This design was run with a modified .lib file in place of the original IHP SG13G2 PDK's. Gate delays, capacitances and power were changed (see the excerpt below), so these are not the results of the original IHP SG13G2. The PDK's .lef, .gds and wire RC files are unchanged.

**src/rtl/ic74x_down_counter.sv**
```systemverilog
// Presettable synchronous binary down counter with 74x163-style enables,
// cascadable borrow output, optional auto-reload and a terminal-count pulse.
module ic74x_down_counter #(
  parameter int unsigned          WIDTH          = 4,
  parameter logic [WIDTH-1:0]     RELOAD_DEFAULT = '0
) (
  input  logic             clk,
  input  logic             clr,
  input  logic             ld_n,
  input  logic             enp,
  input  logic             ent,
  input  logic             auto_rl,
  input  logic [WIDTH-1:0] d,
  output logic [WIDTH-1:0] q,
  output logic             bco,
  output logic             tc_pulse
);

  logic [WIDTH-1:0] rl_reg;
  logic             q_zero;

  assign q_zero = (q == '0);

  always_ff @(posedge clk) begin
    if (clr) begin
      q        <= '0;
      rl_reg   <= RELOAD_DEFAULT;
      tc_pulse <= 1'b0;
    end else if (!ld_n) begin
      q        <= d;
      rl_reg   <= d;
      tc_pulse <= 1'b0;
    end else if (enp && ent) begin
      // The terminal-count step is the only source of tc_pulse; a load of zero is not.
      if (q_zero) begin
        q        <= auto_rl ? rl_reg : '1;
        tc_pulse <= 1'b1;
      end else begin
        q        <= q - 1'b1;
        tc_pulse <= 1'b0;
      end
    end else begin
      tc_pulse <= 1'b0;
    end
  end

  // Combinational like 74x163 rco: ignores enp so stages chain through ent.
  assign bco = ent && q_zero;

endmodule

```
**config.mk**
```make
export PLATFORM = ihp-sg13g2
export DESIGN_NAME = ic74x_down_counter
export DESIGN_NICKNAME = d
export VERILOG_FILES = /design/src/rtl/ic74x_down_counter.sv
export SDC_FILE = /design/constraint.sdc
export NUM_CORES = 1
export LEC_CHECK = 0
export BUFFER_PORTS_ARGS = -buffer_cell sg13g2_buf_2
export CELL_PAD_IN_SITES_DETAIL_PLACEMENT = 1
export CELL_PAD_IN_SITES_GLOBAL_PLACEMENT = 2
export CORE_AREA = 35 35 98 101
export DETAILED_ROUTE_END_ITERATION = 7
export DIE_AREA = 0 0 133 136
export LIB_FILES = /design/modified/sg13g2_stdcell_typ_1p20V_25C.lib
export PLACE_DENSITY_LB_ADDON = 0.1
export SYNTH_ARGS = -nofsm -noshare
export SYNTH_HDL_FRONTEND = slang
export SYNTH_SLANG_ARGS = --single-unit
```
**constraint.sdc**
```tcl
create_clock -name clk -period 0.8 [get_ports clk]
set_input_delay 0.16 -clock clk [delete_from_list [all_inputs] [get_ports clk]]
set_output_delay 0.16 -clock clk [all_outputs]
set_load 0.05 [all_outputs]
```
**ihp-sg13g2_excerpts/config.mk**
```make
# From ihp-sg13g2/config.mk (excerpt)
# The design's config.mk overrides what is set with ?=.
export DONT_USE_CELLS += \
sg13g2_lgcp_1 \
sg13g2_sighold \
sg13g2_slgcp_1 \
sg13g2_dfrbp_2
export MIN_ROUTING_LAYER    ?= Metal2
export MAX_ROUTING_LAYER    ?= Metal5
```
**ihp-sg13g2_excerpts/tech.lef**
```lef
# From ihp-sg13g2/lef/sg13g2_tech.lef (excerpt)
LAYER Metal2
  TYPE ROUTING ;
  DIRECTION VERTICAL ;
  PITCH 0.48 ;
  WIDTH 0.20 ;
END Metal2
LAYER Metal3
  TYPE ROUTING ;
  DIRECTION HORIZONTAL ;
  PITCH 0.42 ;
  WIDTH 0.20 ;
END Metal3
LAYER Metal4
  TYPE ROUTING ;
  DIRECTION VERTICAL ;
  PITCH 0.48 ;
  WIDTH 0.20 ;
END Metal4
LAYER Metal5
  TYPE ROUTING ;
  DIRECTION HORIZONTAL ;
  PITCH 0.42 ;
  WIDTH 0.20 ;
END Metal5
# From ihp-sg13g2/lef/sg13g2_stdcell.lef (excerpt)
SITE CoreSite
  CLASS CORE ;
  SIZE 0.48 BY 3.78 ;
END CoreSite
```
**ihp-sg13g2_excerpts/setRC.tcl**
```tcl
# From ihp-sg13g2/setRC.tcl (excerpt)
# kohm/um and pF/um, for estimates until the routed wires are extracted.
set_layer_rc -layer Metal2 -resistance 2.53519E-03 -capacitance 1.69121E-04
set_layer_rc -layer Metal3 -resistance 1.54329E-03 -capacitance 1.82832E-04
set_layer_rc -layer Metal4 -resistance 6.31424E-04 -capacitance 1.66454E-04
set_layer_rc -layer Metal5 -resistance 6.84051E-04 -capacitance 8.57431E-05
set_wire_rc -signal -resistance 2.07259E-03 -capacitance 1.73072E-04
set_wire_rc -clock -resistance 2.48603E-03 -capacitance 1.44812E-04
```
**ihp-sg13g2_excerpts/modified/cells.lib**
```liberty
/* modified .lib (not the original values) */
/* An excerpt, not the whole library; the values are the modified ones that the flow read. It holds,
   for a selection of cell families, the type with the most instances after synthesis of run 1. Some
   cells of the worst setup path after synthesis of run 1 are included. Some of that path's arcs
   have their delay table, with only the index points near the path's slews and loads. Further
   tables are examples, with their first few index points only. Everything else is left out. */
/* /design/modified/sg13g2_stdcell_typ_1p20V_25C.lib (modified) */
library (sg13g2_stdcell_typ_1p20V_25C) {
  delay_model : table_lookup;
  capacitive_load_unit (1,pf);
  leakage_power_unit : "1pW";
  time_unit : "1ns";
  voltage_unit : "1V";
  nom_voltage : 1.2;
  power_lut_template (POWER_7x7ds1) {
    variable_1 : input_transition_time;
    variable_2 : total_output_net_capacitance;
  }
  lu_table_template (TIMING_DELAY_7x7ds1) {
    variable_1 : input_net_transition;
    variable_2 : total_output_net_capacitance;
  }
  power_lut_template (passive_POWER_7x1ds1) {
    variable_1 : input_transition_time;
  }
  cell (sg13g2_a21oi_1) {
    area : 9.072;
    cell_leakage_power : 54.949;
    pin (Y) {
      direction : "output";
      function : "!((A1*A2)+B1)";
      max_capacitance : 0.3;
      timing () {
        related_pin : "A1";
        timing_sense : negative_unate;
        timing_type : combinational;
        cell_rise (TIMING_DELAY_7x7ds1) {
          index_1 ("0.0186, 0.0966");
          index_2 ("0.001, 0.0234");
          values ( \
            "0.0333062, 0.126879", \
            "0.0515799, 0.149925" \
          );
        }
      }
      internal_power () {
        related_pin : "B1";
        rise_power (POWER_7x7ds1) {
          index_1 ("0.0186, 0.0966");
          index_2 ("0.001, 0.0234");
          values ( \
            "0.00125672, 0.00150747", \
            "0.00122341, 0.00136801" \
          );
        }
      }
    }
    pin (A1) {
      direction : "input";
      capacitance : 0.00244128;
    }
    pin (A2) {
      direction : "input";
      capacitance : 0.00247009;
    }
    pin (B1) {
      direction : "input";
      capacitance : 0.00233141;
    }
  }
  cell (sg13g2_and2_1) {
    area : 9.072;
    cell_leakage_power : 122.473;
    pin (X) {
      direction : "output";
      function : "(A*B)";
      max_capacitance : 0.3;
      timing () {
        related_pin : "B";
        timing_sense : positive_unate;
        timing_type : combinational;
        cell_rise (TIMING_DELAY_7x7ds1) {
          index_1 ("0.0186, 0.0966, 0.174, 0.3294");
          index_2 ("0.039, 0.0648");
          values ( \
            "0.197961, 0.275306", \
            "0.232265, 0.309641", \
            "0.256384, 0.333903", \
            "0.291862, 0.369335" \
          );
        }
      }
    }
    pin (A) {
      direction : "input";
      capacitance : 0.00261884;
    }
    pin (B) {
      direction : "input";
      capacitance : 0.0026122;
    }
  }
  cell (sg13g2_buf_1) {
    area : 7.2576;
    cell_leakage_power : 100.388;
    pin (X) {
      direction : "output";
      function : "A";
      max_capacitance : 0.3;
      timing () {
        related_pin : "A";
        timing_sense : positive_unate;
        timing_type : combinational;
        cell_rise (TIMING_DELAY_7x7ds1) {
          index_1 ("0.0186, 0.0966");
          index_2 ("0.001, 0.0234, 0.039");
          values ( \
            "0.0357846, 0.0830268, 0.114402", \
            "0.0597415, 0.107444, 0.13887" \
          );
        }
      }
    }
    pin (A) {
      direction : "input";
      capacitance : 0.00192388;
    }
  }
  cell (sg13g2_dfrbpq_1) {
    area : 48.9888;
    cell_leakage_power : 490.095;
    pin (Q) {
      direction : "output";
      function : "IQ";
      max_capacitance : 0.3;
      timing () {
        related_pin : "CLK";
        timing_sense : non_unate;
        timing_type : rising_edge;
        cell_fall (TIMING_DELAY_7x7ds1) {
          index_1 ("0.0186, 0.0966, 0.174");
          index_2 ("0.0648, 0.108");
          values ( \
            "0.237679, 0.313198", \
            "0.267574, 0.342974", \
            "0.28748, 0.362878" \
          );
        }
      }
    }
    pin (CLK) {
      direction : "input";
      capacitance : 0.0025758;
      internal_power () {
        rise_power (passive_POWER_7x1ds1) {
          index_1 ("0.0186, 0.0966");
          values ( \
            "0.00762229, 0.00735574" \
          );
        }
      }
    }
    pin (D) {
      direction : "input";
      capacitance : 0.00132025;
    }
    pin (RESET_B) {
      direction : "input";
      capacitance : 0.00473059;
    }
    ff (IQ,IQN) {
      clear : "RESET_B'";
      clocked_on : "CLK";
      next_state : "D";
    }
  }
  cell (sg13g2_inv_1) {
    area : 5.4432;
    cell_leakage_power : 37.8019;
    pin (Y) {
      direction : "output";
      function : "!(A)";
      max_capacitance : 0.3;
      timing () {
        related_pin : "A";
        timing_sense : negative_unate;
        timing_type : combinational;
        cell_rise (TIMING_DELAY_7x7ds1) {
          index_1 ("0.0186, 0.0966");
          index_2 ("0.001, 0.0234");
          values ( \
            "0.020976, 0.0865948", \
            "0.0406301, 0.129927" \
          );
        }
      }
    }
    pin (A) {
      direction : "input";
      capacitance : 0.00260938;
    }
  }
  cell (sg13g2_mux2_1) {
    area : 18.144;
    cell_leakage_power : 189.681;
    pin (X) {
      direction : "output";
      function : "(!S*A0)+(S*A1)";
      max_capacitance : 0.3;
      timing () {
        related_pin : "A0";
        timing_sense : positive_unate;
        timing_type : combinational;
        cell_rise (TIMING_DELAY_7x7ds1) {
          index_1 ("0.0186, 0.0966, 0.174");
          index_2 ("0.001, 0.0234");
          values ( \
            "0.0730967, 0.138437", \
            "0.105955, 0.171603", \
            "0.128315, 0.194789" \
          );
        }
      }
    }
    pin (A0) {
      direction : "input";
      capacitance : 0.00308641;
    }
    pin (A1) {
      direction : "input";
      capacitance : 0.00320192;
    }
    pin (S) {
      direction : "input";
      capacitance : 0.00560584;
    }
  }
  cell (sg13g2_nand2_1) {
    area : 7.2576;
    cell_leakage_power : 69.0588;
    pin (Y) {
      direction : "output";
      function : "!(A*B)";
      max_capacitance : 0.3;
      timing () {
        related_pin : "A";
        timing_sense : negative_unate;
        timing_type : combinational;
        cell_rise (TIMING_DELAY_7x7ds1) {
          index_1 ("0.0186, 0.0966, 0.174");
          index_2 ("0.001, 0.0234, 0.039");
          values ( \
            "0.0224908, 0.0859917, 0.128795", \
            "0.0432685, 0.128218, 0.172548", \
            "0.0536375, 0.161675, 0.2113" \
          );
        }
      }
    }
    pin (A) {
      direction : "input";
      capacitance : 0.00265506;
    }
    pin (B) {
      direction : "input";
      capacitance : 0.00273987;
    }
  }
  cell (sg13g2_nor2_1) {
    area : 7.2576;
    cell_leakage_power : 68.8265;
    pin (Y) {
      direction : "output";
      function : "!(A+B)";
      max_capacitance : 0.3;
      internal_power () {
        related_pin : "B";
        rise_power (POWER_7x7ds1) {
          index_1 ("0.0186, 0.0966, 0.174");
          index_2 ("0.001, 0.0234, 0.039");
          values ( \
            "0.00141704, 0.00168208, 0.00168367", \
            "0.00136412, 0.0015214, 0.00154393", \
            "0.00146187, 0.00150737, 0.00151945" \
          );
        }
      }
    }
    pin (A) {
      direction : "input";
      capacitance : 0.00331434;
    }
    pin (B) {
      direction : "input";
      capacitance : 0.00318178;
    }
  }
  cell (sg13g2_nor4_2) {
    area : 21.7728;
    pin (Y) {
      direction : "output";
      function : "!(A+B+C+D)";
      max_capacitance : 0.6;
      timing () {
        related_pin : "B";
        timing_sense : negative_unate;
        timing_type : combinational;
        cell_rise (TIMING_DELAY_7x7ds1) {
          index_1 ("0.0966, 0.174");
          index_2 ("0.001, 0.0468, 0.078");
          values ( \
            "0.105418, 0.326326, 0.474233", \
            "0.118627, 0.343314, 0.491533" \
          );
        }
      }
    }
    pin (A) {
      direction : "input";
      capacitance : 0.00627718;
    }
    pin (B) {
      direction : "input";
      capacitance : 0.0062317;
    }
    pin (C) {
      direction : "input";
      capacitance : 0.00618255;
    }
    pin (D) {
      direction : "input";
      capacitance : 0.00603203;
    }
  }
  cell (sg13g2_o21ai_1) {
    area : 9.072;
    cell_leakage_power : 56.988;
    pin (Y) {
      direction : "output";
      function : "!((A1+A2)*B1)";
      max_capacitance : 0.3;
      timing () {
        related_pin : "A1";
        timing_sense : negative_unate;
        timing_type : combinational;
        cell_rise (TIMING_DELAY_7x7ds1) {
          index_1 ("0.0186, 0.0966");
          index_2 ("0.001, 0.0234");
          values ( \
            "0.0588205, 0.196792", \
            "0.0839065, 0.225308" \
          );
        }
      }
    }
    pin (A1) {
      direction : "input";
      capacitance : 0.00310183;
    }
    pin (A2) {
      direction : "input";
      capacitance : 0.00307335;
    }
    pin (B1) {
      direction : "input";
      capacitance : 0.00295286;
    }
  }
  cell (sg13g2_or2_1) {
    area : 9.072;
    cell_leakage_power : 60.8944;
    pin (X) {
      direction : "output";
      function : "(A+B)";
      max_capacitance : 0.3;
      timing () {
        related_pin : "A";
        timing_sense : positive_unate;
        timing_type : combinational;
        cell_rise (TIMING_DELAY_7x7ds1) {
          index_1 ("0.0186, 0.0966, 0.174");
          index_2 ("0.001, 0.0234");
          values ( \
            "0.0665127, 0.144362", \
            "0.110366, 0.188833", \
            "0.138646, 0.21814" \
          );
        }
      }
    }
    pin (A) {
      direction : "input";
      capacitance : 0.00237;
    }
    pin (B) {
      direction : "input";
      capacitance : 0.00220524;
    }
  }
  cell (sg13g2_tiehi) {
    area : 7.2576;
    cell_leakage_power : 29.6137;
    pin (L_HI) {
      direction : "output";
      function : "1";
    }
  }
}
```
Results with the modified .lib:
# Cells and area after synthesis of run 1, for the excerpt's cell types
[synth_cells_by_type]
columns = ["cell", "count", "area_um2"]
rows = [
  ["a21oi_1", 11, 99.8],
  ["dfrbpq_1", 9, 440.9],
  ["nor2_1", 5, 36.3],
  ["o21ai_1", 4, 36.3],
  ["nand2_1", 3, 21.8],
  ["and2_1", 2, 18.1],
  ["buf_1", 2, 14.5],
  ["inv_1", 2, 10.9],
  ["nor4_2", 1, 21.8],
  ["mux2_1", 1, 18.1],
  ["or2_1", 1, 9.1],
  ["tiehi", 1, 7.3],
  ["other types (7)", 12, 121.6],
  ["total", 54, 856.4],
]

# Cell delays on the worst setup path before layout of run 1
# OpenSTA, ideal clock, no wires.
[synth_launch]
path_kind = "reg2out"
launch_clock_arrival_ns = 0.0000
[synth_arcs]
columns = ["cell", "arc", "edge_in_out", "input_slew_ns", "fanout", "load_pF", "arc_delay_ns", "t_out_ns"]
rows = [
  ["dfrbpq_1", "CLK->Q", "rise->fall", 0.0000, 7, 0.0704, 0.2403, 0.2403],
  ["nor4_2", "B->Y", "fall->rise", 0.1728, 3, 0.0082, 0.1536, 0.3939],
  ["and2_1", "B->X", "rise->rise", 0.1162, 1, 0.0500, 0.2714, 0.6653],
]
[synth_capture]
arrival_ns = 0.6653
required_ns = 0.6400
setup_slack_ns = -0.0253

Results with the modified .lib:
==> flow_summary.json, run 1 <==
{
  "regToRegStartpoint": "q[1]",
  "whs_path_depth": 2,
  "synthTopCellsByArea": "dfrbpq_1, a21oi_1, nor2_1",
  "synth_warnings": 1,
  "grt_pass1_vias": 492,
  "core-area_sq_um": 3800,
  "clkLatencyLatePin_ns": 0.11,
  "setup_viol": 0,
  "clk_path_buf_depth": 2,
  "status": "finished clean",
  "crit_arrival_ns": 0.60,
  "grt_pass1_wl_um": 3310,
  "critPathKind": "flop to primary output",
  "regArea_sq_um": 445,
  "rsz0062_at_grt": "yes",
  "dp_cells": 81,
  "fin_nets": 97,
  "vias": 427,
  "clkTransAtPathRegs_ns": 0.05,
  "relSlewSlack": 0.958,
  "hold_ws_ns": 0.169,
  "area_delta_synth_final_pct": 33.1,
  "multi_input_area_sq_um": 385,
  "crit_path_end_kind": "primary output",
  "row_count": 16,
  "hpwlAfterDp_um": 1930,
  "die_y_um": 136,
  "dr_wl_metal3_um": 1090,
  "skew_ns": 0.00516,
  "vias_per_cell": 4.97,
  "max_freq_mhz": 1310,
  "wl_per_cell_um": 25.9,
  "portBuffers": 15,
  "r2r_cells": 4,
  "min_from": "clr",
  "crit_path_start_kind": "flop",
  "drtPass1Iterations": 2,
  "timing.reg2reg.setup_slack_ns": 0.13,
  "root_buffer": "buf_2",
  "io-pin-count": 16,
  "syn_area_sq_um": 856,
  "n_fill_cell": 289,
  "cts_sinks": 9,
  "numCtsBuffers": 3,
  "synth_area_leader_cell": "dfrbpq_1",
  "grt_use_total": 0.0179,
  "p_per_area_nw_per_um2": 675,
  "seq_area_frac_synth": 0.515,
  "reg2reg_to": "q[3]",
  "postLayoutSetupSlackWorst_ns": 0.0383,
  "grt_overflow": 0,
  "diodes": 0,
  "holdPathEnd": "rl_reg[2]",
  "ant_nets": 0,
  "drv_fanout": 0,
  "fin_crit_sh": 0.952,
  "fp.dieW_um": 133,
  "initialDrtViolationCount": 25,
  "stdcell_count": 86,
  "cts_tree": "built",
  "grt_antenna_before_repair": 0,
  "design.die.area_sq_um": 18100,
  "wl_metal4_um": 4,
  "synth_top_cell_area_share": 0.515,
  "gp_congestion": 0.472,
  "drt_wl_total_um": 2220,
  "pre_cts_ws_ns": 0.0966,
  "grt_max_degree": 8,
  "finalPower_mw": 0.769,
  "ys_types": 19,
  "start_util": 0.225,
  "ctsHoldBuffers": 0,
  "drcViolationCount": 0,
  "cts.htree.levels": 1,
  "holdCritPathClass": "input pin to flop",
  "nWellTaps": 0,
  "ir_worst_vdd_mv": 2.95,
  "drv_cap": 0,
  "ys_seq_elements": 9,
  "syn_inst": 54,
  "required_ns": 0.64,
  "power.leakage_nw": 87.5,
  "metal2_length_um": 1130,
  "avgSynthCellArea_sq_um": 15.9,
  "synth_most_common_cell": "a21oi_1",
  "drive_gt1_frac": 0.267,
  "crit_path_max_fanout": 2,
  "final_max_slew_viol_count": 0,
  "hold_viol": 0,
  "synth_top_cells_by_count": "a21oi_1, dfrbpq_1, nor2_1",
  "worstMarginPinSlew_ns": 0.106,
  "synth_ff_type": "dfrbpq_1",
  "fin_crit_ns": 0.762
}
[final cells by class]
class | count | share of cell area
tie cells | 9 | 0.0573
repair buffers | 22 | 0.177
clock buffers | 3 | 0.0239
multi-input cells | 40 | 0.338
inverters | 2 | 0.00955
flip-flops and latches | 9 | 0.390
clock inverters | 1 | 0.00478
[placed cells by master (no fill, tap or decap)]
master    synthesis  layout
a21o_1            1       1
tiehi             1       9
nor3_1            2       2
dfrbpq_2          0       2
buf_8             0       1
dfrbpq_1          9       7
o21ai_1           4       4
nand3_1           1       1
and2_2            0       1
nor2b_1           4       4
buf_2             0      17
a21oi_1          11      11
inv_1             2       3
mux2_1            1       1
nand2_1           3       3
nor2b_2           1       1
nor4_2            1       1
and2_1            2       1
or2_1             1       1
nor2_1            5       5
nand2b_1          2       2
buf_1             2       7
a221oi_1          1       1
[cells by family after synthesis]
logic type             after synthesis  synth area share
DFF                                  9             0.515
and+or+nand+nor                     22             0.235
muxes                                1            0.0212
buffers and inverters                4            0.0297
AOI/OAI and AO/OA                   17             0.191
other                                1           0.00847
[where the power goes]
| group | total (mW) | internal, mW | switching, mW |
|---|---|---|---|
| sequential | 0.451 | 0.440 | 0.0108 |
| combinational | 0.147 | 0.0555 | 0.0920 |
| clock | 0.171 | 0.0668 | 0.104 |
| total | 0.769 | 0.563 | 0.207 |
[worst max-delay path by stage]
stage,start,end,slack (ns),depth (start not counted)
after CTS,q[1],bco,0.01,3
final,q[3],bco,0.04,3
after detailed placement,ld_n,q[3],0.1,5
after global routing,q[3],bco,-0.0008,3
after global placement,ld_n,q[3],0.10,5
after floorplan,q[0],bco,0.02,2
[metrics by stage]
stage	setup TNS [ns]	util	cell area [sq um]
after floorplan	0	-	916
after global placement	0	0.284	1080
after detailed placement	0	0.284	1080
after CTS	0	0.299	1140
after global routing	-0.000756	0.300	1140
final	0	0.300	1140
[worst max-delay path: stages, from the launching register on]
cell and delay, ns:
dfrbpq_2 0.15, nor4_2 0.13, and2_2 0.15, buf_8 0.06
[layer usage]
layer / share of wire / track usage
Metal4: 0.0018 / 0
Metal5: 0 / 0
Metal2: 0.51 / 0.0385
Metal3: 0.49 / 0.0336
[timing repair]
action | in CTS | in global routing
setup buffers | 1 | 0
setup endpoints to repair | 1 | 1
pin swaps | 2 | 2
resized for setup | 3 | 1
No activity file was read; power rests on OpenSTA's default activity.
==> run 2, diff against run 1 <==
Settings changed: CORE_AREA 35 35 98 101 to 20 20 83 86, CTS_CLUSTER_DIAMETER from default to 40, DIE_AREA 0 0 133 136 to 0 0 103 106.
Results with the modified .lib:
==> run 2 against run 1 <==
  * Clock power fell by 4%
  * Routed wire length is 11% lower
  * Die area down 40%
==> flow_summary.json, run 2 (synthesis gave the netlist of run 1 again) <==
{
  "status": "finished clean",
  "drive_gt1_frac": 0.284,
  "crit_arrival_ns": 0.59,
  "drv_fanout": 0,
  "cts_sinks": 9,
  "fin_crit_sh": 0.943,
  "drt_wl_total_um": 1990,
  "hpwlAfterDp_um": 1610,
  "gp_congestion": 0.491,
  "fp.dieW_um": 103,
  "drtPass1Iterations": 4,
  "ir_worst_vdd_mv": 4.70,
  "crit_path_end_kind": "primary output",
  "setup_viol": 0,
  "die_y_um": 106,
  "relSlewSlack": 0.945,
  "vias_per_cell": 5.24,
  "pwr-share-seq": 0.590,
  "cpPeakStageDelay_ns": 0.16,
  "mostFrequentLayoutCells": "buf_2, a21oi_1, tiehi",
  "grt_pass1_wl_um": 3180,
  "hold_viol": 0,
  "pwr-share-comb": 0.196,
  "worstMarginPinSlew_ns": 0.138,
  "grt_max_degree": 8,
  "drcViolationCount": 0,
  "cts.htree.levels": 1,
  "power.leakage_nw": 85.2,
  "grt_overflow": 0,
  "crit_path_start_kind": "flop",
  "io-pin-count": 16,
  "power.internal_mw": 0.567,
  "area_delta_synth_final_pct": 35.2,
  "ant_nets": 0,
  "portBuffers": 15,
  "fin_nets": 99,
  "max_freq_mhz": 1330,
  "pwr-share-clk": 0.214,
  "layout_commonest_cell": "buf_2",
  "finalPower_mw": 0.768,
  "initialDrtViolationCount": 32,
  "clkTransAtPathRegs_ns": 0.04,
  "grt_antenna_before_repair": 0,
  "start_util": 0.227,
  "critPathKind": "flop to primary output",
  "worstPathCellList": "nor4_2 > and2_2 > buf_8",
  "clkLatencyLatePin_ns": 0.11,
  "nWellTaps": 0,
  "fin_crit_ns": 0.754,
  "switching_share": 0.262,
  "grt_pass1_vias": 521,
  "row_count": 16,
  "vias": 461,
  "core-area_sq_um": 3770,
  "critical_path.top_delay_family": "simple AND/OR/NAND/NOR gates",
  "required_ns": 0.64,
  "clk_path_buf_depth": 2,
  "switchingPower_mw": 0.201,
  "timing.reg2reg.setup_slack_ns": 0.07,
  "cp_num_buf_inv": 1,
  "drv_cap": 0,
  "numCtsBuffers": 3,
  "cp_slowest_cell": "dfrbpq_2",
  "root_buffer": "buf_2",
  "skew_ns": 0.00679,
  "crit_path_max_fanout": 3,
  "wl_per_cell_um": 22.6,
  "p_per_area_nw_per_um2": 663,
  "design.die.area_sq_um": 10900,
  "grt_use_total": 0.0276,
  "cts_tree": "built",
  "final_max_slew_viol_count": 0,
  "holdCritPathClass": "input pin to flop",
  "postLayoutCoreUtil": 0.307,
  "diodes": 0
}
[run 2: cell count changes in the layout (fill, tap and decap cells not counted), sizes merged]
cell,delta
buf,+2
[run 2: per-layer routing]
| layer | track usage | wire length (um) |
|---|---|---|
| Metal2 | 0.0667 | 1010 |
| Metal3 | 0.0464 | 958 |
| Metal4 | 0 | 17 |
| Metal5 | 0 | 0 |
[run 2: worst register-to-register path, delay by kind of cell (launching register included)]
kind | cells | stage delay [ns]
and+or+nand+nor | 3 | 0.27
DFF | 1 | 0.16
muxes | 1 | 0.15
buffers and inverters | 1 | 0.06
[run 2: cell type report]
class                           instances  area (sq um)
Clock inverter                          1          5.44
Multi-Input combinational cell         40           385
Sequential cell                         9           446
Clock buffer                            3          27.2
Timing Repair Buffer                   24           218
Fill cell                             293          2620
Inverter                                2          10.9
Tie cell                                9          65.3
[run 2: stage by stage]
stage	instances	setup WS [ns]	cell area, sq um	TNS (ns)	hold WS, ns
2_1_floorplan	62	0.0194	916	0	0.213
3_3_place_gp	81	0.0930	1080	0	0.221
3_5_place_dp	81	0.0809	1080	0	0.225
4_1_cts	86	0.00829	1130	0	0.156
5_1_grt	88	-0.00353	1160	-0.00353	0.157
6_report	88	0.0460	1160	0	0.159
[run 2: timing repair]
item | CTS | global route
hold buffers | 0 | 0
endpoints found under the setup margin | 1 | 1
cloned | 0 | 0
resized for setup | 2 | 3
pin swaps | 1 | 2
setup buffers | 1 | 2
[run 2: worst paths after layout]
path / end / startpoint / cells past startpoint
worst max-delay path: bco / q[0] / 3
worst min-delay path: rl_reg[2] / clr / 2
worst max register to register: q[3] / q[0] / 5
worst min register to register: rl_reg[2] / rl_reg[2] / 2
[run 2: power by group through the flow]
stage	clock network, mW	registers (mW)	logic [mW]
after floorplan	0	0.479	0.0626
after detailed placement	0	0.457	0.137
after CTS	0.173	0.453	0.141
after global routing	0.191	0.454	0.169
final	0.164	0.453	0.151
after global placement	0	0.457	0.138
